The PDK used here is ASAP7 with modified .lib files: the timing, capacitance and power values were changed, while the .lef, .gds and wire RC files are unchanged. All results below are for the modified .lib, and differ from what the original PDK gives.

### config.mk
export PLATFORM = asap7
export DESIGN_NAME = wb_mem_arbiter_flat
export DESIGN_NICKNAME = d
export VERILOG_FILES = /design/src/rtl/wb_mem_arbiter_if.sv /design/src/rtl/wb_mem_arbiter.sv /design/src/flat_wrapper.sv
export SDC_FILE = /design/constraint.sdc
export NUM_CORES = 1
export LEC_CHECK = 0
export ABC_CLOCK_PERIOD_IN_PS = 220
export BUFFER_PORTS_ARGS = -buffer_cell BUFx4_ASAP7_75t_R
export CAP_MARGIN = 5
export CORE_UTILIZATION = 34
export CORNER = TC
export CTS_CLUSTER_DIAMETER = 30
export DETAILED_ROUTE_END_ITERATION = 10
export PLACE_DENSITY_LB_ADDON = 0.1
export SLEW_MARGIN = 20
export SYNTH_ARGS = -nofsm -noshare
export SYNTH_HDL_FRONTEND = slang
export SYNTH_SLANG_ARGS = --single-unit
export TC_NLDM_LIB_FILES = /design/modified/asap7sc7p5t_AO_RVT_TT_nldm_211120.lib /design/modified/asap7sc7p5t_INVBUF_RVT_TT_nldm_220122.lib /design/modified/asap7sc7p5t_OA_RVT_TT_nldm_211120.lib /design/modified/asap7sc7p5t_SIMPLE_RVT_TT_nldm_211120.lib /design/modified/asap7sc7p5t_SEQ_RVT_TT_nldm_220123.lib
### constraint.sdc
# times in ps, capacitances in fF
create_clock -name clk_i -period 220 [get_ports clk_i]
set_input_delay 22 -clock clk_i [delete_from_list [all_inputs] [get_ports clk_i]]
set_output_delay 22 -clock clk_i [all_outputs]
set_load 0.5 [all_outputs]
### src/rtl/wb_mem_arbiter_if.sv
// Wishbone B4 classic bundle for one master/slave link.
// master drives the request side, slave drives the response side.
interface wb_mem_arbiter_if #(
  parameter int AW = 32,
  parameter int DW = 32
);
  logic            cyc;
  logic            stb;
  logic            we;
  logic [AW-1:0]   adr;
  logic [DW-1:0]   dat_w;
  logic [DW/8-1:0] sel;
  logic            ack;
  logic            err;
  logic [DW-1:0]   dat_r;

  modport master (
    output cyc, stb, we, adr, dat_w, sel,
    input  ack, err, dat_r
  );

  modport slave (
    input  cyc, stb, we, adr, dat_w, sel,
    output ack, err, dat_r
  );
endinterface

### src/rtl/wb_mem_arbiter.sv
// Two-master (fetch M0, mem-stage M1) to one-slave Wishbone arbiter.
// Grants per CYC, routes responses to the owner, aborts stalled slaves.
module wb_mem_arbiter #(
  parameter int XLEN       = 32,
  parameter int ADDR_WIDTH = 32,
  parameter int TIMEOUT    = 255,
  parameter int RR_EN      = 1
) (
  input  logic       clk_i,
  input  logic       rst_ni,
  wb_mem_arbiter_if.slave  m0,
  wb_mem_arbiter_if.slave  m1,
  wb_mem_arbiter_if.master s,
  output logic [1:0] grant_o,
  output logic       timeout_o
);

  localparam int CW = $clog2(TIMEOUT + 1);

  typedef enum logic [1:0] {
    IDLE,
    OWN,
    ABORT
  } state_e;

  state_e        state_q, state_d;
  logic [1:0]    grant_q, grant_d;
  logic          last_q, last_d;
  logic [CW-1:0] cnt_q, cnt_d;

  logic                  own1;
  logic                  own_cyc;
  logic                  own_stb;
  logic                  own_we;
  logic [ADDR_WIDTH-1:0] own_adr;
  logic [XLEN-1:0]       own_dat;
  logic [XLEN/8-1:0]     own_sel;
  logic                  stall;
  logic                  hit;
  logic                  pick_m1;
  logic                  pick_m0;

  logic                  req_cyc;
  logic                  req_stb;
  logic                  req_mux;
  logic                  rsp_ack;
  logic                  rsp_err;
  logic [XLEN-1:0]       rsp_dat;
  logic                  to_pulse;

  assign own1    = grant_q[1];
  assign own_cyc = own1 ? m1.cyc   : m0.cyc;
  assign own_stb = own1 ? m1.stb   : m0.stb;
  assign own_we  = own1 ? m1.we    : m0.we;
  assign own_adr = own1 ? m1.adr   : m0.adr;
  assign own_dat = own1 ? m1.dat_w : m0.dat_w;
  assign own_sel = own1 ? m1.sel   : m0.sel;

  assign stall = own_stb & ~s.ack & ~s.err;
  assign hit   = (cnt_q == CW'(TIMEOUT));

  // last_q=0 means M0 owned last, so M1 wins a tie
  assign pick_m1 = m1.cyc &
                   (~m0.cyc | (RR_EN == 0) | ~last_q);
  assign pick_m0 = m0.cyc & ~pick_m1;

  always_comb begin
    state_d  = state_q;
    grant_d  = grant_q;
    last_d   = last_q;
    cnt_d    = cnt_q;
    req_cyc  = 1'b0;
    req_stb  = 1'b0;
    req_mux  = 1'b0;
    rsp_ack  = 1'b0;
    rsp_err  = 1'b0;
    rsp_dat  = '0;
    to_pulse = 1'b0;

    unique case (state_q)
      IDLE: begin
        cnt_d = '0;
        unique case (1'b1)
          pick_m1: begin
            grant_d = 2'b10;
            state_d = OWN;
          end
          pick_m0: begin
            grant_d = 2'b01;
            state_d = OWN;
          end
          default: ;
        endcase
      end

      OWN: begin
        req_mux = 1'b1;
        if (stall && hit) begin
          // watchdog expired: fail the owner, drop the slave cycle
          state_d  = ABORT;
          cnt_d    = '0;
          rsp_err  = 1'b1;
          to_pulse = 1'b1;
        end else begin
          req_cyc = own_cyc;
          req_stb = own_stb;
          rsp_ack = s.ack;
          rsp_err = s.err;
          rsp_dat = s.dat_r;
          if (stall) begin
            cnt_d = hit ? cnt_q : cnt_q + CW'(1);
          end else begin
            cnt_d = '0;
          end
          if (!own_cyc) begin
            state_d = IDLE;
            grant_d = 2'b00;
            last_d  = own1;
            cnt_d   = '0;
          end
        end
      end

      ABORT: begin
        cnt_d = '0;
        if (!own_cyc) begin
          state_d = IDLE;
          grant_d = 2'b00;
          last_d  = own1;
        end
      end

      default: begin
        state_d = IDLE;
        grant_d = 2'b00;
        cnt_d   = '0;
      end
    endcase
  end

  // a reset cycle blanks every output so no late ACK leaks out
  always_comb begin
    s.cyc    = rst_ni & req_cyc;
    s.stb    = rst_ni & req_stb;
    s.we     = rst_ni & req_mux & own_we;
    s.adr    = (rst_ni & req_mux) ? own_adr : '0;
    s.dat_w  = (rst_ni & req_mux) ? own_dat : '0;
    s.sel    = (rst_ni & req_mux) ? own_sel : '0;

    m0.ack   = rst_ni & ~own1 & rsp_ack;
    m0.err   = rst_ni & ~own1 & rsp_err;
    m0.dat_r = (rst_ni & ~own1) ? rsp_dat : '0;
    m1.ack   = rst_ni & own1 & rsp_ack;
    m1.err   = rst_ni & own1 & rsp_err;
    m1.dat_r = (rst_ni & own1) ? rsp_dat : '0;

    grant_o   = rst_ni ? grant_q : 2'b00;
    timeout_o = rst_ni & to_pulse;
  end

  always_ff @(posedge clk_i) begin
    if (!rst_ni) begin
      state_q <= IDLE;
      grant_q <= 2'b00;
      last_q  <= 1'b0;
      cnt_q   <= '0;
    end else begin
      state_q <= state_d;
      grant_q <= grant_d;
      last_q  <= last_d;
      cnt_q   <= cnt_d;
    end
  end

endmodule

### src/flat_wrapper.sv
// flat-port wrapper written by rule: the top's interface ports become plain ports
module wb_mem_arbiter_flat 
#(
  parameter int XLEN       = 32,
  parameter int ADDR_WIDTH = 32,
  parameter int TIMEOUT    = 255,
  parameter int RR_EN      = 1
)
  (clk_i, rst_ni, grant_o, timeout_o, m0_cyc, m0_stb, m0_we, m0_adr, m0_dat_w, m0_sel, m0_ack, m0_err, m0_dat_r, m1_cyc, m1_stb, m1_we, m1_adr, m1_dat_w, m1_sel, m1_ack, m1_err, m1_dat_r, s_cyc, s_stb, s_we, s_adr, s_dat_w, s_sel, s_ack, s_err, s_dat_r);
  wb_mem_arbiter_if #(.AW(32), .DW(32)) m0_i ();
  wb_mem_arbiter_if #(.AW(32), .DW(32)) m1_i ();
  wb_mem_arbiter_if #(.AW(32), .DW(32)) s_i ();
  input  logic clk_i;
  input  logic rst_ni;
  output logic [1:0] grant_o;
  output logic timeout_o;
  input wire logic [$bits(m0_i.cyc)-1:0] m0_cyc;
  input wire logic [$bits(m0_i.stb)-1:0] m0_stb;
  input wire logic [$bits(m0_i.we)-1:0] m0_we;
  input wire logic [$bits(m0_i.adr)-1:0] m0_adr;
  input wire logic [$bits(m0_i.dat_w)-1:0] m0_dat_w;
  input wire logic [$bits(m0_i.sel)-1:0] m0_sel;
  output wire logic [$bits(m0_i.ack)-1:0] m0_ack;
  output wire logic [$bits(m0_i.err)-1:0] m0_err;
  output wire logic [$bits(m0_i.dat_r)-1:0] m0_dat_r;
  input wire logic [$bits(m1_i.cyc)-1:0] m1_cyc;
  input wire logic [$bits(m1_i.stb)-1:0] m1_stb;
  input wire logic [$bits(m1_i.we)-1:0] m1_we;
  input wire logic [$bits(m1_i.adr)-1:0] m1_adr;
  input wire logic [$bits(m1_i.dat_w)-1:0] m1_dat_w;
  input wire logic [$bits(m1_i.sel)-1:0] m1_sel;
  output wire logic [$bits(m1_i.ack)-1:0] m1_ack;
  output wire logic [$bits(m1_i.err)-1:0] m1_err;
  output wire logic [$bits(m1_i.dat_r)-1:0] m1_dat_r;
  output wire logic [$bits(s_i.cyc)-1:0] s_cyc;
  output wire logic [$bits(s_i.stb)-1:0] s_stb;
  output wire logic [$bits(s_i.we)-1:0] s_we;
  output wire logic [$bits(s_i.adr)-1:0] s_adr;
  output wire logic [$bits(s_i.dat_w)-1:0] s_dat_w;
  output wire logic [$bits(s_i.sel)-1:0] s_sel;
  input wire logic [$bits(s_i.ack)-1:0] s_ack;
  input wire logic [$bits(s_i.err)-1:0] s_err;
  input wire logic [$bits(s_i.dat_r)-1:0] s_dat_r;
  assign m0_i.cyc = m0_cyc;
  assign m0_i.stb = m0_stb;
  assign m0_i.we = m0_we;
  assign m0_i.adr = m0_adr;
  assign m0_i.dat_w = m0_dat_w;
  assign m0_i.sel = m0_sel;
  assign m0_ack = m0_i.ack;
  assign m0_err = m0_i.err;
  assign m0_dat_r = m0_i.dat_r;
  assign m1_i.cyc = m1_cyc;
  assign m1_i.stb = m1_stb;
  assign m1_i.we = m1_we;
  assign m1_i.adr = m1_adr;
  assign m1_i.dat_w = m1_dat_w;
  assign m1_i.sel = m1_sel;
  assign m1_ack = m1_i.ack;
  assign m1_err = m1_i.err;
  assign m1_dat_r = m1_i.dat_r;
  assign s_cyc = s_i.cyc;
  assign s_stb = s_i.stb;
  assign s_we = s_i.we;
  assign s_adr = s_i.adr;
  assign s_dat_w = s_i.dat_w;
  assign s_sel = s_i.sel;
  assign s_i.ack = s_ack;
  assign s_i.err = s_err;
  assign s_i.dat_r = s_dat_r;
  wb_mem_arbiter #(.XLEN(XLEN), .ADDR_WIDTH(ADDR_WIDTH), .TIMEOUT(TIMEOUT), .RR_EN(RR_EN)) u_core (.clk_i(clk_i), .rst_ni(rst_ni), .m0(m0_i), .m1(m1_i), .s(s_i), .grant_o(grant_o), .timeout_o(timeout_o));
endmodule
### asap7_excerpts/config.mk
# Excerpt of asap7/config.mk
# A value set with ?= is a default, which the design's own settings replace.
export DONT_USE_CELLS          = *x1p*_ASAP7* *xp*_ASAP7*
export DONT_USE_CELLS          += SDF* ICG*
export IO_PLACER_H             ?= M4
export IO_PLACER_V             ?= M5
export MIN_ROUTING_LAYER       ?= M2
export MIN_CLK_ROUTING_LAYER   ?= M4
export MAX_ROUTING_LAYER       ?= M7
### asap7_excerpts/tech.lef
# Excerpt of asap7/lef/asap7_tech_1x_201209.lef
LAYER M1
  TYPE ROUTING ;
  DIRECTION VERTICAL ;
  PITCH 0.036 ;
  WIDTH 0.018 ;
END M1
LAYER M2
  TYPE ROUTING ;
  DIRECTION HORIZONTAL ;
  WIDTH 0.018 ;
  PITCH 0.045 0.036 ;
END M2
LAYER M3
  TYPE ROUTING ;
  DIRECTION VERTICAL ;
  PITCH 0.036 ;
  WIDTH 0.018 ;
END M3
LAYER M4
  TYPE ROUTING ;
  DIRECTION HORIZONTAL ;
  PITCH 0.048 ;
  WIDTH 0.024 ;
END M4
LAYER M5
  TYPE ROUTING ;
  DIRECTION VERTICAL ;
  PITCH 0.048 ;
  WIDTH 0.024 ;
END M5
LAYER M6
  TYPE ROUTING ;
  DIRECTION HORIZONTAL ;
  PITCH 0.064 ;
  WIDTH 0.032 ;
END M6
LAYER M7
  TYPE ROUTING ;
  DIRECTION VERTICAL ;
  PITCH 0.064 ;
  WIDTH 0.032 ;
  TYPE ROUTING ;
  DIRECTION VERTICAL ;
END M7
# Excerpt of asap7/lef/asap7sc7p5t_28_R_1x_220121a.lef
SITE asap7sc7p5t
  CLASS CORE ;
  SIZE 0.054 BY 0.270 ;
END asap7sc7p5t
### asap7_excerpts/setRC.tcl
# Excerpt of asap7/setRC.tcl
# kohm/um and fF/um, for estimates until the routed wires are extracted.
set_layer_rc -layer M2 -resistance 4.62311E-02 -capacitance 1.84542E-01
set_layer_rc -layer M3 -resistance 3.63251E-02 -capacitance 1.53955E-01
set_layer_rc -layer M4 -resistance 2.03083E-02 -capacitance 1.89434E-01
set_layer_rc -layer M5 -resistance 1.93005E-02 -capacitance 1.71593E-01
set_layer_rc -layer M6 -resistance 1.18619E-02 -capacitance 1.76146E-01
set_layer_rc -layer M7 -resistance 1.25311E-02 -capacitance 1.47030E-01
set_wire_rc -signal -resistance 3.23151E-02 -capacitance 1.73323E-01
set_wire_rc -clock -resistance 5.13971E-02 -capacitance 1.44549E-01
### asap7_excerpts/modified/cells.lib
/* modified .lib: these are not the original PDK's values */
/* Excerpt of the modified library that the flow read. Cells: for some kinds of gate, the type with
   the most instances after synthesis of run 1. Some cells of the worst setup path after layout of
   run 1 are included. Delay tables are given for some arcs of that path, cut to the rows and
   columns near its slews and loads. The other tables are samples, cut to their first index points.
   All files have the units and conditions of the first. Everything else is left out. */
/* /design/modified/asap7sc7p5t_AO_RVT_TT_nldm_211120.lib (modified) */
library (asap7sc7p5t_AO_RVT_TT_nldm_211120) {
  delay_model : table_lookup;
  capacitive_load_unit (1,ff);
  leakage_power_unit : "1pW";
  time_unit : "1ps";
  voltage_unit : "1V";
  input_threshold_pct_fall : 50;
  input_threshold_pct_rise : 50;
  nom_voltage : 0.7;
  output_threshold_pct_fall : 50;
  output_threshold_pct_rise : 50;
  slew_lower_threshold_pct_fall : 10;
  slew_lower_threshold_pct_rise : 10;
  slew_upper_threshold_pct_fall : 90;
  slew_upper_threshold_pct_rise : 90;
  lu_table_template (delay_template_7x7_x1) {
    variable_1 : input_net_transition;
    variable_2 : total_output_net_capacitance;
  }
  power_lut_template (power_template_7x7_x1) {
    variable_1 : input_transition_time;
    variable_2 : total_output_net_capacitance;
  }
  cell (AO21x1_ASAP7_75t_R) {
    area : 0.08748;
    leakage_power () {
      value : 106.773;
    }
    pin (Y) {
      direction : output;
      function : "(A1 * A2) + (B)";
      max_capacitance : 46.08;
      timing () {
        related_pin : "A1";
        timing_sense : positive_unate;
        timing_type : combinational;
        cell_rise (delay_template_7x7_x1) {
          index_1 ("5, 10");
          index_2 ("0.72, 1.44");
          values ( \
            "10.4337, 12.4815", \
            "11.127, 13.1738" \
          );
        }
      }
      internal_power () {
        related_pin : "B";
        when : "(!A1 * !A2)";
        rise_power (power_template_7x7_x1) {
          index_1 ("5, 10, 20");
          index_2 ("0.72, 1.44");
          values ( \
            "0.111179, 0.115639", \
            "0.106603, 0.110811", \
            "0.10212, 0.105666" \
          );
        }
      }
    }
    pin (A1) {
      direction : input;
      capacitance : 0.517103;
      rise_capacitance : 0.517103;
      fall_capacitance : 0.509155;
    }
    pin (A2) {
      direction : input;
      capacitance : 0.530119;
      rise_capacitance : 0.530119;
      fall_capacitance : 0.529737;
    }
    pin (B) {
      direction : input;
      capacitance : 0.530785;
      rise_capacitance : 0.524994;
      fall_capacitance : 0.530785;
    }
  }
}
/* /design/modified/asap7sc7p5t_INVBUF_RVT_TT_nldm_220122.lib (modified) */
library (asap7sc7p5t_INVBUF_RVT_TT_nldm_211120) {
  lu_table_template (delay_template_7x7_x1) {
    variable_1 : input_net_transition;
    variable_2 : total_output_net_capacitance;
  }
  cell (BUFx2_ASAP7_75t_R) {
    area : 0.0729;
    leakage_power () {
      value : 94.1339;
    }
    pin (Y) {
      direction : output;
      function : "A";
      max_capacitance : 92.16;
    }
    pin (A) {
      direction : input;
      capacitance : 0.609078;
      rise_capacitance : 0.609078;
      fall_capacitance : 0.609022;
    }
  }
  cell (BUFx4_ASAP7_75t_R) {
    area : 0.10206;
    pin (Y) {
      direction : output;
      function : "A";
      max_capacitance : 184.32;
      timing () {
        related_pin : "A";
        timing_sense : positive_unate;
        timing_type : combinational;
        cell_fall (delay_template_7x7_x1) {
          index_1 ("5, 10");
          index_2 ("2.88, 5.76");
          values ( \
            "16.0029, 18.2272", \
            "17.0154, 19.2268" \
          );
        }
      }
    }
    pin (A) {
      direction : input;
      capacitance : 0.614176;
      rise_capacitance : 0.614176;
      fall_capacitance : 0.613997;
    }
  }
  cell (BUFx6f_ASAP7_75t_R) {
    area : 0.1458;
    pin (Y) {
      direction : output;
      function : "A";
      max_capacitance : 184.32;
      timing () {
        related_pin : "A";
        timing_sense : positive_unate;
        timing_type : combinational;
        cell_fall (delay_template_7x7_x1) {
          index_1 ("10, 20");
          index_2 ("11.52, 23.04");
          values ( \
            "14.4592, 18.5593", \
            "16.6205, 20.7108" \
          );
        }
      }
    }
    pin (A) {
      direction : input;
      capacitance : 1.37127;
      rise_capacitance : 1.36993;
      fall_capacitance : 1.37127;
    }
  }
  cell (INVx1_ASAP7_75t_R) {
    area : 0.04374;
    leakage_power () {
      value : 23.533;
    }
    pin (Y) {
      direction : output;
      function : "!A";
      max_capacitance : 46.08;
      timing () {
        related_pin : "A";
        timing_sense : negative_unate;
        timing_type : combinational;
        cell_rise (delay_template_7x7_x1) {
          index_1 ("5, 10, 20");
          index_2 ("0.72, 1.44");
          values ( \
            "4.48965, 6.39681", \
            "5.65458, 7.55034", \
            "7.53558, 9.92459" \
          );
        }
      }
    }
    pin (A) {
      direction : input;
      capacitance : 0.657124;
      rise_capacitance : 0.657124;
      fall_capacitance : 0.656826;
    }
  }
}
/* /design/modified/asap7sc7p5t_OA_RVT_TT_nldm_211120.lib (modified) */
library (asap7sc7p5t_OA_RVT_TT_nldm_211120) {
  lu_table_template (delay_template_7x7_x1) {
    variable_1 : input_net_transition;
    variable_2 : total_output_net_capacitance;
  }
  cell (OAI21x1_ASAP7_75t_R) {
    area : 0.11664;
    leakage_power () {
      value : 98.0595;
    }
    pin (Y) {
      direction : output;
      function : "(!A1 * !A2) + (!B)";
      max_capacitance : 46.08;
      timing () {
        related_pin : "A1";
        timing_sense : negative_unate;
        timing_type : combinational;
        cell_rise (delay_template_7x7_x1) {
          index_1 ("5, 10, 20");
          index_2 ("0.72, 1.44, 2.88");
          values ( \
            "9.7117, 12.3905, 17.707", \
            "11.1377, 13.8434, 19.1934", \
            "14.0955, 16.9416, 22.3102" \
          );
        }
      }
    }
    pin (A1) {
      direction : input;
      capacitance : 1.07903;
      rise_capacitance : 1.07903;
      fall_capacitance : 1.06414;
    }
    pin (A2) {
      direction : input;
      capacitance : 0.923922;
      rise_capacitance : 0.923922;
      fall_capacitance : 0.923849;
    }
    pin (B) {
      direction : input;
      capacitance : 1.21317;
      rise_capacitance : 1.21109;
      fall_capacitance : 1.21317;
    }
  }
}
/* /design/modified/asap7sc7p5t_SIMPLE_RVT_TT_nldm_211120.lib (modified) */
library (asap7sc7p5t_SIMPLE_RVT_TT_nldm_211120) {
  lu_table_template (delay_template_7x7_x1) {
    variable_1 : input_net_transition;
    variable_2 : total_output_net_capacitance;
  }
  power_lut_template (power_template_7x7_x1) {
    variable_1 : input_transition_time;
    variable_2 : total_output_net_capacitance;
  }
  cell (AND2x2_ASAP7_75t_R) {
    area : 0.08748;
    leakage_power () {
      value : 134.807;
    }
    pin (Y) {
      direction : output;
      function : "(A * B)";
      max_capacitance : 92.16;
      timing () {
        related_pin : "B";
        timing_sense : positive_unate;
        timing_type : combinational;
        cell_fall (delay_template_7x7_x1) {
          index_1 ("10, 20, 40");
          index_2 ("1.44, 2.88");
          values ( \
            "15.9374, 18.3333", \
            "18.7668, 21.1472", \
            "23.7411, 26.2041" \
          );
        }
      }
      internal_power () {
        related_pin : "B";
        rise_power (power_template_7x7_x1) {
          index_1 ("5, 10");
          index_2 ("1.44, 2.88, 5.76");
          values ( \
            "0.248638, 0.259894, 0.27142", \
            "0.243835, 0.254968, 0.266758" \
          );
        }
      }
    }
    pin (A) {
      direction : input;
      capacitance : 0.560658;
      rise_capacitance : 0.560658;
      fall_capacitance : 0.545319;
    }
    pin (B) {
      direction : input;
      capacitance : 0.610534;
      rise_capacitance : 0.610189;
      fall_capacitance : 0.610534;
    }
  }
  cell (AND3x2_ASAP7_75t_R) {
    area : 0.10206;
    pin (Y) {
      direction : output;
      function : "(A * B * C)";
      max_capacitance : 92.16;
      timing () {
        related_pin : "C";
        timing_sense : positive_unate;
        timing_type : combinational;
        cell_fall (delay_template_7x7_x1) {
          index_1 ("10, 20");
          index_2 ("1.44, 2.88, 5.76");
          values ( \
            "15.0063, 17.2864, 21.2557", \
            "17.8868, 20.1589, 24.1598" \
          );
        }
      }
    }
    pin (A) {
      direction : input;
      capacitance : 0.684931;
      rise_capacitance : 0.683433;
      fall_capacitance : 0.684931;
    }
    pin (B) {
      direction : input;
      capacitance : 0.638934;
      rise_capacitance : 0.638934;
      fall_capacitance : 0.625668;
    }
    pin (C) {
      direction : input;
      capacitance : 0.677572;
      rise_capacitance : 0.677572;
      fall_capacitance : 0.663365;
    }
  }
  cell (NAND2x1_ASAP7_75t_R) {
    area : 0.08748;
    leakage_power () {
      value : 60.2154;
    }
    pin (Y) {
      direction : output;
      function : "(!A) + (!B)";
      max_capacitance : 46.08;
      timing () {
        related_pin : "A";
        timing_sense : negative_unate;
        timing_type : combinational;
        cell_rise (delay_template_7x7_x1) {
          index_1 ("5, 10, 20");
          index_2 ("0.72, 1.44");
          values ( \
            "5.91495, 7.60454", \
            "6.89272, 8.63778", \
            "8.9779, 10.6901" \
          );
        }
      }
    }
    pin (A) {
      direction : input;
      capacitance : 1.15851;
      rise_capacitance : 1.15851;
      fall_capacitance : 1.11615;
    }
    pin (B) {
      direction : input;
      capacitance : 1.15869;
      rise_capacitance : 1.15695;
      fall_capacitance : 1.15869;
    }
  }
  cell (NOR3x1_ASAP7_75t_R) {
    area : 0.16038;
    leakage_power () {
      value : 44.9693;
    }
    pin (Y) {
      direction : output;
      function : "(!A * !B * !C)";
      max_capacitance : 46.08;
      timing () {
        related_pin : "A";
        timing_sense : negative_unate;
        timing_type : combinational;
        cell_rise (delay_template_7x7_x1) {
          index_1 ("5, 10, 20");
          index_2 ("0.72, 1.44");
          values ( \
            "7.97211, 10.5715", \
            "9.14379, 11.8152", \
            "11.229, 14.3011" \
          );
        }
      }
    }
    pin (A) {
      direction : input;
      capacitance : 1.38163;
      rise_capacitance : 1.38163;
      fall_capacitance : 1.3784;
    }
    pin (B) {
      direction : input;
      capacitance : 1.34212;
      rise_capacitance : 1.28832;
      fall_capacitance : 1.34212;
    }
    pin (C) {
      direction : input;
      capacitance : 1.29696;
      rise_capacitance : 1.23748;
      fall_capacitance : 1.29696;
    }
  }
  cell (OR3x2_ASAP7_75t_R) {
    area : 0.10206;
    pin (Y) {
      direction : output;
      function : "(A) + (B) + (C)";
      max_capacitance : 92.16;
      timing () {
        related_pin : "A";
        timing_sense : positive_unate;
        timing_type : combinational;
        cell_fall (delay_template_7x7_x1) {
          index_1 ("5, 10");
          index_2 ("1.44, 2.88");
          values ( \
            "30.4146, 34.2795", \
            "31.3997, 35.2566" \
          );
        }
      }
    }
    pin (A) {
      direction : input;
      capacitance : 0.680179;
      rise_capacitance : 0.680179;
      fall_capacitance : 0.679325;
    }
    pin (B) {
      direction : input;
      capacitance : 0.633779;
      rise_capacitance : 0.620702;
      fall_capacitance : 0.633779;
    }
    pin (C) {
      direction : input;
      capacitance : 0.66754;
      rise_capacitance : 0.654229;
      fall_capacitance : 0.66754;
    }
  }
  cell (OR4x1_ASAP7_75t_R) {
    area : 0.10206;
    leakage_power () {
      value : 47.9665;
    }
    pin (Y) {
      direction : output;
      function : "(A) + (B) + (C) + (D)";
      max_capacitance : 46.08;
    }
    pin (A) {
      direction : input;
      capacitance : 0.685601;
      rise_capacitance : 0.685601;
      fall_capacitance : 0.681373;
    }
    pin (B) {
      direction : input;
      capacitance : 0.634633;
      rise_capacitance : 0.622235;
      fall_capacitance : 0.634633;
    }
    pin (C) {
      direction : input;
      capacitance : 0.629944;
      rise_capacitance : 0.617583;
      fall_capacitance : 0.629944;
    }
    pin (D) {
      direction : input;
      capacitance : 0.652317;
      rise_capacitance : 0.638011;
      fall_capacitance : 0.652317;
    }
  }
  cell (XOR2x2_ASAP7_75t_R) {
    area : 0.16038;
    leakage_power () {
      value : 105.29;
    }
    pin (Y) {
      direction : output;
      function : "(A * !B) + (!A * B)";
      max_capacitance : 92.16;
      timing () {
        related_pin : "A";
        timing_sense : positive_unate;
        timing_type : combinational;
        when : "!B";
        cell_rise (delay_template_7x7_x1) {
          index_1 ("5, 10, 20");
          index_2 ("1.44, 2.88");
          values ( \
            "21.9495, 25.672", \
            "23.0989, 26.8189", \
            "25.2302, 28.9328" \
          );
        }
      }
    }
    pin (A) {
      direction : input;
      capacitance : 0.782711;
      rise_capacitance : 0.713275;
      fall_capacitance : 0.782711;
    }
    pin (B) {
      direction : input;
      capacitance : 0.826226;
      rise_capacitance : 0.826226;
      fall_capacitance : 0.819686;
    }
  }
}
/* /design/modified/asap7sc7p5t_SEQ_RVT_TT_nldm_220123.lib (modified) */
library (asap7sc7p5t_SEQ_RVT_TT_nldm_220123) {
  lu_table_template (delay_template_7x7) {
    variable_1 : input_net_transition;
    variable_2 : total_output_net_capacitance;
  }
  power_lut_template (passive_power_template_7x1) {
    variable_1 : input_transition_time;
  }
  cell (DFFHQNx1_ASAP7_75t_R) {
    area : 0.2916;
    leakage_power () {
      value : 119.463;
    }
    pin (QN) {
      direction : output;
      function : "IQN";
      max_capacitance : 46.08;
      timing () {
        related_pin : "CLK";
        timing_sense : non_unate;
        timing_type : rising_edge;
        cell_fall (delay_template_7x7) {
          index_1 ("10, 20, 40");
          index_2 ("1.44, 2.88, 5.76");
          values ( \
            "43.9879, 50.9738, 61.4122", \
            "46.7371, 53.7216, 64.1626", \
            "51.4659, 58.449, 68.8918" \
          );
        }
      }
    }
    pin (CLK) {
      direction : input;
      capacitance : 0.545946;
      rise_capacitance : 0.545637;
      fall_capacitance : 0.545946;
      internal_power () {
        when : "(!D * !QN)";
        fall_power (passive_power_template_7x1) {
          index_1 ("5, 10, 20");
          values ( \
            "0.487761, 0.484844, 0.47983" \
          );
        }
      }
    }
    pin (D) {
      direction : input;
      capacitance : 0.642645;
      rise_capacitance : 0.642645;
      fall_capacitance : 0.639062;
    }
    ff (IQN,IQNN) {
      clocked_on : "CLK";
      next_state : "!D";
    }
  }
}
(results with the modified .lib)
# The excerpt's cells in the synthesized netlist of run 1
# synth_cells_by_type
cell_type	count	area_um2
AND2x2	210	18.371
AO21x1	78	6.823
BUFx2	24	1.750
DFFHQNx1	13	3.791
INVx1	8	0.350
NAND2x1	7	0.612
OR4x1	4	0.408
BUFx6f	3	0.437
OAI21x1	3	0.350
NOR3x1	2	0.321
XOR2x2	2	0.321
AND3x2	2	0.204
OR3x2	1	0.102
types not in the excerpt (14)	37	3.980
total	394	37.821

# Slew, load and delay along the final worst setup path of run 1
# Extracted parasitics: loads include the wires, and delays are computed at the effective capacitance, not at the whole load.
# layout_launch
path_kind	register to output
launch_clock_arrival_ps	25.1
# layout_arcs
cell_type	arc	edge_in_out	wire_delay_in_ps	input_slew_ps	fanout	load_fF	arc_delay_ps	t_out_ps
DFFHQNx1	CLK to QN	rise to fall	0.0	15.6	2	1.63	46.4	71.5
OR4x1	D to Y	fall to fall	0.1	22.3	2	2.01	43.3	114.9
OR2x6	B to Y	fall to fall	0.2	22.0	2	1.66	27.0	142.1
OR3x2	A to Y	fall to fall	0.1	9.1	4	2.81	34.8	177.0
AND3x2	C to Y	fall to fall	0.2	18.1	2	2.60	19.1	196.3
BUFx6f	A to Y	fall to fall	0.1	10.1	19	15.28	14.2	210.6
AND2x2	B to Y	fall to fall	3.4	18.3	1	0.78	17.2	231.2
BUFx4	A to Y	fall to fall	0.1	6.0	1	0.68	14.5	245.8
# layout_path_end
arrival_ps	245.8
required_ps	198.0
slack_ps	-47.8

(results with the modified .lib)
==> implementation parameters, run 1 <==
Parameter                              Value

Placement
  Port Buffer Count    319
  Dpl ws    -19.6 ps
  Area post-placement    72.3 um2
  Post-detailed-placement half-perimeter wirelength    1.47 mm
  Routability cong.    0.572

Routing
  ANT nets after route    0
  Total Routed Length    1.69 mm
  Detailed Routing Iterations Pass 1    3
  Vias per inst    5.97
  Number of DRC violations after detailed routing    0
  Average wire length per cell after detail routing    2.12 um
  Via count    4,738
  Iteration-0 DRC Markers    98

Setup path
  Setup crit start kind    flip-flop
  Crit Path Category    flip-flop to output port
  Arrival @ worst endpoint    246 ps
  Data required time of the critical path    198 ps
  Worst R2R Start    u_core.cnt_q[7]
  R2R Setup Slk    -3 ps
  Worst-case reg-to-reg path depth    10
  Reg-to-reg critical path endpoint    u_core.grant_q[1]
  Crit path capture type    output port
  Top fanout value on the critical path    19

Yosys
  Total standard cell area after synthesis    37.8 um2
  Cell count after synthesis    394
  Flip-flop and latch count after synthesis    13
  Sequential element share of the synthesized area    10.0%
  Distinct cell type count of the synthesized netlist    27
  Synth Net Count    572
  Yosys warning total    1
  Average instance area after synthesis    0.0960 um2

STA
  Fmax    3.73 GHz
  Hold Fails Final Rpt    0
  # setup viols final    71
  Final worst-path setup slack    -47.8 ps
  Maximum clock skew at final layout    1.92 ps
  Worst slew slack as a fraction of its limit    83.8%
  Transition at the pin with the smallest max-transition slack    52.0 ps
  Final period utilization    122%
  Crit path time final    268 ps
  Fin. max-slew vios    0
  Final setup TNS    -2980 ps
  RSZ-0062 raised after global routing    true

Power and ir drop
  Leakage dissipation    0.0723 uW
  Post-layout power    486 uW
  IR drop worst, VDD    2.84 mV
  Power density of the placed cells    6530 nW/um2

Layout
  Post-layout instance area    74.5 um2
  Area overhead of the layout relative to synthesis    97.1%
  Final core occ    69.3%
  Number of diodes added for antenna fixing    0
  Share of cells above drive strength 1    81.0%
  Final net count    896

Floorplan
  Total Die Area    157 um2
  Starting density of the core    35.2%
  Y dimension of the die    12.5 um
  Number of core rows    38
  Die extent in x    12.5 um
  Area of the core region    107 um2
  I/O pin cnt    320

Clocking
  TritonCTS clock tree    done
  Root cell of the clock tree    BUFx2
  Inserted Clock Buffers    3
  Max H-tree Level    1
  Number of sinks driven by the clock tree    13
  Post-CTS Hold Buffers    0
  Maximum number of buffers from clock root to sink    2
  Insertion delay of the later-clocked pin in the worst-skew pair    25 ps
  Clock transition at the registers of the reported paths    16 ps

Min path
  Number of cells on the worst hold path    2
  Hold_sp    rst_ni
  Kind of path behind the tightest hold check    primary input to flip-flop
  Hold endpoint    u_core.state_q[1]

Global routing
  Wire length of the first global-routing pass    2.55 mm
  Overall overflow remaining after global route    0
  Pin count of the biggest net entering global routing    73
  Total Routing Usage GR    12.4%
  Number of global-route vias before repair    4,620

Outcome
  Failing checks    negative setup slack
  Status    finished, violations left

Run
  Reported max-cap violation count    0
==> per-layer routing <==
layer,vias up,global-route usage (%),routed length (um)
M1,1920,-,-
M2,2222,23.5,530
M3,430,21.9,695
M4,164,9.52,288
M5,2,6.63,171
M6,0,0,0
M7,-,0,0
==> cell type report <==
cell class / count / area (um2)
tap: 76 / 2.22
sequential: 13 / 3.81
clock buffer: 4 / 0.292
multi-input combinational: 342 / 31.6
timing repair buffer: 350 / 36.2
inverter: 8 / 0.350
fill: 599 / 33.0
==> cells by family after synthesis <==
logic type      share of synthesized area [%]
compound gates                           21.0
xor+xnor                                 1.27
buf+inv                                  7.63
flops                                    10.0
simple gates                             60.0
==> what timing repair did <==
action,in CTS,in global routing
cloned,0,1
resized for setup,10,19
pin swaps,3,9
setup buffers,3,5
endpoints found under the setup margin,138,139
==> critical path, stage by stage, from the launching register on <==
cell and delay (ps):
DFFHQNx1 46, OR4x1 43, OR2x6 27, OR3x2 35, AND3x2 19, BUFx6f 14, AND2x2 17, BUFx4 15
==> synth_stat cells <==
| library cell | n | share of area (%) |
|---|---|---|
| AND2x2 | 210 | 49 |
| AND2x4 | 3 | 1.2 |
| AND3x1 | 9 | 2.1 |
| AND3x2 | 2 | 0.54 |
| AND4x1 | 4 | 1.1 |
| AND5x1 | 3 | 0.93 |
| AO21x1 | 78 | 18 |
| AO221x1 | 1 | 0.39 |
| AOI211x1 | 1 | 0.46 |
| AOI21x1 | 2 | 0.62 |
| BUFx2 | 24 | 4.6 |
| BUFx3 | 4 | 0.93 |
| BUFx6f | 3 | 1.2 |
| DFFHQNx1 | 13 | 10 |
| INVx1 | 8 | 0.93 |
| NAND2x1 | 7 | 1.6 |
| NOR2x1 | 2 | 0.46 |
| NOR3x1 | 2 | 0.85 |
| OA211x2 | 2 | 0.62 |
| OAI21x1 | 3 | 0.93 |
| OR2x2 | 2 | 0.46 |
| OR2x6 | 1 | 0.46 |
| OR3x1 | 2 | 0.46 |
| OR3x2 | 1 | 0.27 |
| OR4x1 | 4 | 1.1 |
| XNOR2x2 | 1 | 0.42 |
| XOR2x2 | 2 | 0.85 |
==> how the worst max path moves through the flow <==
stage	startpoint	cells past startpoint	slack [ps]	endpoint
finish	u_core.cnt_q[7]	7	-48	m0_dat_r[10]
global route	u_core.cnt_q[7]	7	-55	m0_dat_r[10]
CTS	u_core.cnt_q[6]	7	-48	m0_dat_r[1]
detailed placement	u_core.cnt_q[7]	7	-20	m0_dat_r[19]
global placement	u_core.cnt_q[0]	7	-17	m0_dat_r[14]
floorplan	u_core.cnt_q[0]	7	-25	m0_dat_r[10]
==> through the flow <==
step                      std cells  hold slack [ps]
after floorplan                 394             26.6
after global placement          780             45.9
after detailed placement        780             46.3
after CTS                       787             16.5
after global routing            793             16.2
final                           793             18.0
==> placed cells by master (no fill, tap or decap), types with 4 or more instances in the layout <==
| master | Yosys | layout |
|---|---|---|
| BUFx4 | 0 | 316 |
| AND4x1 | 4 | 4 |
| BUFx3 | 4 | 20 |
| DFFHQNx1 | 13 | 12 |
| AND2x2 | 210 | 206 |
| NAND2x1 | 7 | 7 |
| INVx1 | 8 | 8 |
| AND3x1 | 9 | 8 |
| BUFx6f | 3 | 7 |
| OR4x1 | 4 | 4 |
| BUFx4f | 0 | 4 |
| BUFx2 | 24 | 4 |
| AND2x4 | 3 | 7 |
| AO21x1 | 78 | 78 |
==> registers in the layout, indices dropped and copies added, names as in the netlist <==
name and flops:
u_core.last_q 1, u_core.cnt_q 8, u_core.grant_q 2, u_core.state_q 2
==> where the power goes <==
part / internal [uW] / switching, uW
Clock: 14.8 / 24.9
Sequential: 62.5 / 1.56
Combinational: 256 / 127
Power figures use the tool's default switching activity.
==> inputs of run 2 (changes only) <==
- ABC_CLOCK_PERIOD_IN_PS: 220 -> 290
- CORE_UTILIZATION: 34 -> 38
- clock period: 220 -> 290 ps (I/O delays scaled with it)
(results with the modified .lib)
==> run 2 against run 1 <==
  * The run now ends clean
  * First-iteration DRC count is 37% higher
  * Register-to-register slack better by 40 ps
  * Setup slack better by 49 ps
  * Sequential power is 22% lower
  * Sequential share of layout area is 0.10 points higher
  * Clock power is 23% lower
==> implementation parameters, run 2 (same netlist as run 1, synthesis figures left out) <==
Parameter                              Value

Floorplan
  Total Die Area    143 um2
  Number of core rows    36
  Starting density of the core    39.2%
  Y dimension of the die    12.0 um
  Area of the core region    96.6 um2
  I/O pin cnt    320
  Die extent in x    12.0 um

Routing
  ANT nets after route    0
  Number of DRC violations after detailed routing    0
  Total Routed Length    1.73 mm
  Average wire length per cell after detail routing    2.21 um
  Via count    4,785
  Iteration-0 DRC Markers    134
  Detailed Routing Iterations Pass 1    2
  Vias per inst    6.12

STA
  Final period utilization    99.7%
  Final setup TNS    0 ps
  Worst slew slack as a fraction of its limit    62.3%
  Fmax    3.46 GHz
  Transition at the pin with the smallest max-transition slack    120 ps
  Maximum clock skew at final layout    2.45 ps
  Crit path time final    289 ps
  # setup viols final    0
  Final worst-path setup slack    0.991 ps
  Hold Fails Final Rpt    0
  RSZ-0062 raised after global routing    true
  Fin. max-slew vios    0

Setup path
  Worst R2R Start    u_core.grant_q[1]
  Crit path capture type    output port
  Ordered list of cells on the worst path    OR4x1 -> OR2x6 -> OR3x2 -> AND3x2 -> BUFx4f -> AND2x2 -> BUFx4
  Reg-to-reg critical path endpoint    u_core.cnt_q[4]
  R2R Setup Slk    37 ps
  Worst-case reg-to-reg path depth    6
  Master of the slowest instance on the critical path    DFFHQNx1
  Origin of the worst setup path    u_core.cnt_q[1]
  Maximum single-stage delay on the critical path    48 ps
  Arrival @ worst endpoint    260 ps
  Data required time of the critical path    261 ps
  Crit Path Category    flip-flop to output port
  Setup crit start kind    flip-flop
  Top fanout value on the critical path    16
  Critical Path End    m0_dat_r[19]

Global routing
  Overall overflow remaining after global route    0
  Number of global-route vias before repair    4,549
  Wire length of the first global-routing pass    2.53 mm
  Total Routing Usage GR    13.7%
  Pin count of the biggest net entering global routing    72

Layout
  Largest registers    u_core.cnt_q x8, u_core.grant_q x2, u_core.state_q x2
  Fillcell total    549
  Flip-flop count of the largest register after layout    8
  Number of diodes added for antenna fixing    0
  Area overhead of the layout relative to synthesis    93.2%
  Most used cells in the layout excluding fill and tap cells    BUFx4, AND2x2, AO21x1
  Share of cells above drive strength 1    80.6%
  Final net count    889
  Most common library cell in the layout ignoring fill and taps    BUFx4
  Post-layout instance area    73.1 um2
  Top register by number of flip-flops    u_core.cnt_q
  Number of standard cells in the layout, taps in and fillers out    782

Power and ir drop
  Logic pwr share    77.9%
  IR drop worst, VDD    1.75 mV
  Net switching power    116 uW
  Post-layout power    363 uW
  Internal power of the cells    247 uW
  Leakage dissipation    0.0703 uW
  Clk network pwr share    8.4%
  Power density of the placed cells    4970 nW/um2
  Sequential power share    13.7%
  Switching power share of the total    32.1%

Min path
  Kind of path behind the tightest hold check    primary input to flip-flop

Placement
  Post-placement cell count    765
  Post-detailed-placement half-perimeter wirelength    1.47 mm
  Dpl ws    8.39 ps
  Port Buffer Count    319
  Area post-placement    70.9 um2
  Routability cong.    0.587

Clocking
  Maximum number of buffers from clock root to sink    2
  Clock transition at the registers of the reported paths    17 ps
  Max H-tree Level    1
  Root cell of the clock tree    BUFx2
  TritonCTS clock tree    done
  Insertion delay of the later-clocked pin in the worst-skew pair    26 ps
  Number of sinks driven by the clock tree    13
  Inserted Clock Buffers    3

Outcome
  Status    complete, no violations

Run
  Reported max-cap violation count    0
run 2: layout make-up:
class	instances	area, um2	share of cell area [%]
flip-flops and latches	13	3.81	5.21
clock buffers	4	0.292	0.399
well taps	72	2.10	2.87
inverters	8	0.350	0.479
multi-input cells	345	31.9	43.7
repair buffers	340	34.6	47.3
run 2: stage by stage:
stage	hold WS (ps)	util, %
after floorplan	33.6	-
after global placement	52.7	73.4
after detailed placement	53.3	73.4
after CTS	23.3	74.3
after global routing	24.5	75.7
final	23.7	75.7
run 2: repair_timing:
item | in CTS | in global routing
setup endpoints to repair | 64 | 64
hold buffers | 0 | 0
setup buffers | 4 | 5
resized for setup | 5 | 11
cloned | 0 | 4
pin swaps | 1 | 6
run 2: per-layer routing:
layer  vias to the layer above  routed length, um  GRT usage, %
M7                           -                  0             0
M6                           0                  0             0
M5                           0                197          8.59
M4                         175                313          10.7
M3                         446                702          23.6
M2                        2251                516          25.3
M1                        1913                  -             -
run 2: worst min-delay path by stage:
stage | endpoint | cells after the start | slack (ps) | from
after global routing | u_core.state_q[1] | 2 | 25 | rst_ni
final | u_core.state_q[1] | 2 | 24 | rst_ni
after CTS | u_core.state_q[1] | 2 | 23 | rst_ni
after floorplan | u_core.state_q[1] | 1 | 34 | rst_ni
after detailed placement | u_core.cnt_q[3] | 2 | 53 | u_core.cnt_q[3]
after global placement | u_core.cnt_q[3] | 2 | 53 | u_core.cnt_q[3]
run 2: critical path, delay by kind of cell, from the launching register on:
kind | cells | cell delay [ps]
and+or+nand+nor | 5 | 151
DFF | 1 | 48
buffers and inverters | 2 | 32
run 2: power groups by stage:
stage / registers [uW] / clock network (uW) / logic, uW
2_1_floorplan: 50.4 / 0 / 176
3_3_place_gp: 51.2 / 0 / 275
3_5_place_dp: 51.2 / 0 / 278
4_1_cts: 49.8 / 31.1 / 279
5_1_grt: 49.9 / 31.8 / 294
6_report: 49.9 / 30.5 / 283
==> inputs of run 3 (changes only) <==
- BUFFER_PORTS_ARGS: -buffer_cell BUFx4_ASAP7_75t_R -> not set
- CORE_UTILIZATION: 38 -> 40
- DONT_BUFFER_PORTS: not set -> 1
(results with the modified .lib)
==> run 3 against run 2 <==
  * Utilization is 33 points lower
  * First-iteration DRC count decreased by 57%
  * Cell count decreased by 43%
  * Combinational power shrank 36%
  * Non-clock buffer count shrank 330
  * Clock skew shrank 0.074 ps
  * Design area decreased by 47%
  * Sequential power is 1% lower
  * Critical path type unchanged
  * Largest cell class is now multi-input combinational cells
==> implementation parameters, run 3 (same netlist as run 1, synthesis figures left out) <==
Parameter                              Value

Outcome
  Status    complete, no violations

Routing
  Vias per inst    7.47
  Detailed Routing Iterations Pass 1    2
  M4 WL post-DR    233 um
  Number of DRC violations after detailed routing    0
  Routed length on M3    463 um
  Total Routed Length    1.24 mm
  Average wire length per cell after detail routing    2.75 um
  ANT nets after route    0
  Via count    3,352
  Iteration-0 DRC Markers    58
  Post-route M2 wirelength    385 um

Layout
  Most used cells in the layout excluding fill and tap cells    AND2x2, AO21x1, DFFHQNx1
  Share of cells above drive strength 1    63.6%
  Area overhead of the layout relative to synthesis    3.04%
  Final core occ    42.7%
  Final net count    558
  Flip-flop count of the largest register after layout    8
  Largest registers    u_core.cnt_q x8, u_core.grant_q x2, u_core.state_q x2
  Most common library cell in the layout ignoring fill and taps    AND2x2
  Fillcell total    487
  Number of diodes added for antenna fixing    0
  Top register by number of flip-flops    u_core.cnt_q

Clocking
  Number of sinks driven by the clock tree    13
  Clock transition at the registers of the reported paths    18 ps
  Maximum number of buffers from clock root to sink    2
  Inserted Clock Buffers    3
  TritonCTS clock tree    done
  Insertion delay of the later-clocked pin in the worst-skew pair    27 ps
  Root cell of the clock tree    BUFx2
  Max H-tree Level    1

Placement
  Routability cong.    0.555
  Dpl ws    18.8 ps
  Post-detailed-placement half-perimeter wirelength    1.03 mm
  Port Buffer Count    0

Setup path
  Arrival @ worst endpoint    256 ps
  Data required time of the critical path    261 ps
  Crit path capture type    output port
  Top fanout value on the critical path    16
  Crit Path Category    flip-flop to output port
  Setup crit start kind    flip-flop

STA
  Final period utilization    98.1%
  Final worst-path setup slack    5.41 ps
  Worst slew slack as a fraction of its limit    60.7%
  Fin. max-slew vios    0
  Maximum clock skew at final layout    2.38 ps
  Crit path time final    285 ps
  # setup viols final    0
  RSZ-0062 raised after global routing    true
  Fmax    3.51 GHz
  Final setup TNS    0 ps
  Transition at the pin with the smallest max-transition slack    126 ps
  Hold Fails Final Rpt    0
  Hold WS    3.53 ps

Power and ir drop
  Logic pwr share    69.1%
  IR drop worst, VDD    1.29 mV
  Power density of the placed cells    6770 nW/um2
  Leakage dissipation    0.0330 uW
  Switching power share of the total    35.0%
  Internal power of the cells    171 uW
  Sequential power share    18.7%
  Clk network pwr share    12.2%
  Net switching power    92.3 uW

Floorplan
  Starting density of the core    41.4%
  Number of core rows    35
  Area of the core region    91.3 um2
  Die extent in x    11.7 um
  I/O pin cnt    320
  Y dimension of the die    11.7 um
  Total Die Area    137 um2

Global routing
  Pin count of the biggest net entering global routing    74
  Number of global-route vias before repair    3,204
  Wire length of the first global-routing pass    1.72 mm
  Total Routing Usage GR    9.70%
  Overall overflow remaining after global route    0

Run
  Reported max-cap violation count    0

Min path
  Kind of path behind the tightest hold check    primary input to flip-flop
==> run 3: power groups by stage <==
| stage | clock, uW | sequential, uW | combinational [uW] |
|---|---|---|---|
| floorplan | 0 | 50.4 | 176 |
| global placement | 0 | 50.8 | 180 |
| detailed placement | 0 | 50.8 | 181 |
| CTS | 32.4 | 49.3 | 182 |
| global route | 34.4 | 49.4 | 191 |
| finish | 32.1 | 49.3 | 182 |
==> run 3: metrics by stage <==
step / instances / area (um2) / total power, uW
global route: 449 / 39.0 / 275
floorplan: 394 / 37.8 / 227
CTS: 447 / 38.8 / 264
detailed placement: 442 / 38.2 / 232
global placement: 442 / 38.2 / 230
finish: 449 / 39.0 / 264
==> run 3: critical path, cell delays in order, from the launching register on <==
cell	delay (ps)
DFFHQNx1	52
OR4x1	41
OR2x6	30
OR3x2	44
AND3x4	33
AND2x2	20
==> run 3: final timing paths <==
check | start | to | slack [ps] | depth (start not counted)
max | u_core.cnt_q[2] | m0_dat_r[3] | 5 | 5
min reg2reg | u_core.cnt_q[3] | u_core.cnt_q[3] | 54 | 2
min | rst_ni | u_core.state_q[1] | 4 | 1
max reg2reg | u_core.state_q[0] | u_core.cnt_q[6] | 87 | 5
==> run 3: final cells by class <==
cell class	instances	area (um2)	share of cell area, %
Inverter	8	0.350	0.898
Sequential cell	13	3.81	9.76
Multi-Input combinational cell	344	31.6	81.0
Tap cell	70	2.04	5.24
Clock buffer	4	0.292	0.748
Timing Repair Buffer	10	0.933	2.39
==> run 3: timing repair <==
item,4_1_cts,5_1_grt
endpoints found under the setup margin,64,60
pin swaps,3,2
resized for setup,2,0
hold buffers,0,0
gates cloned,0,2
setup buffers,1,0
==> run 3: metal layers <==
metal,vias to the layer above,track usage [%],part of all wire (%)
M1,1249,-,-
M2,1534,18.3,31
M3,397,16.2,37
M4,172,7.67,19
M5,0,6.36,12
M6,0,0,0
M7,-,0,0
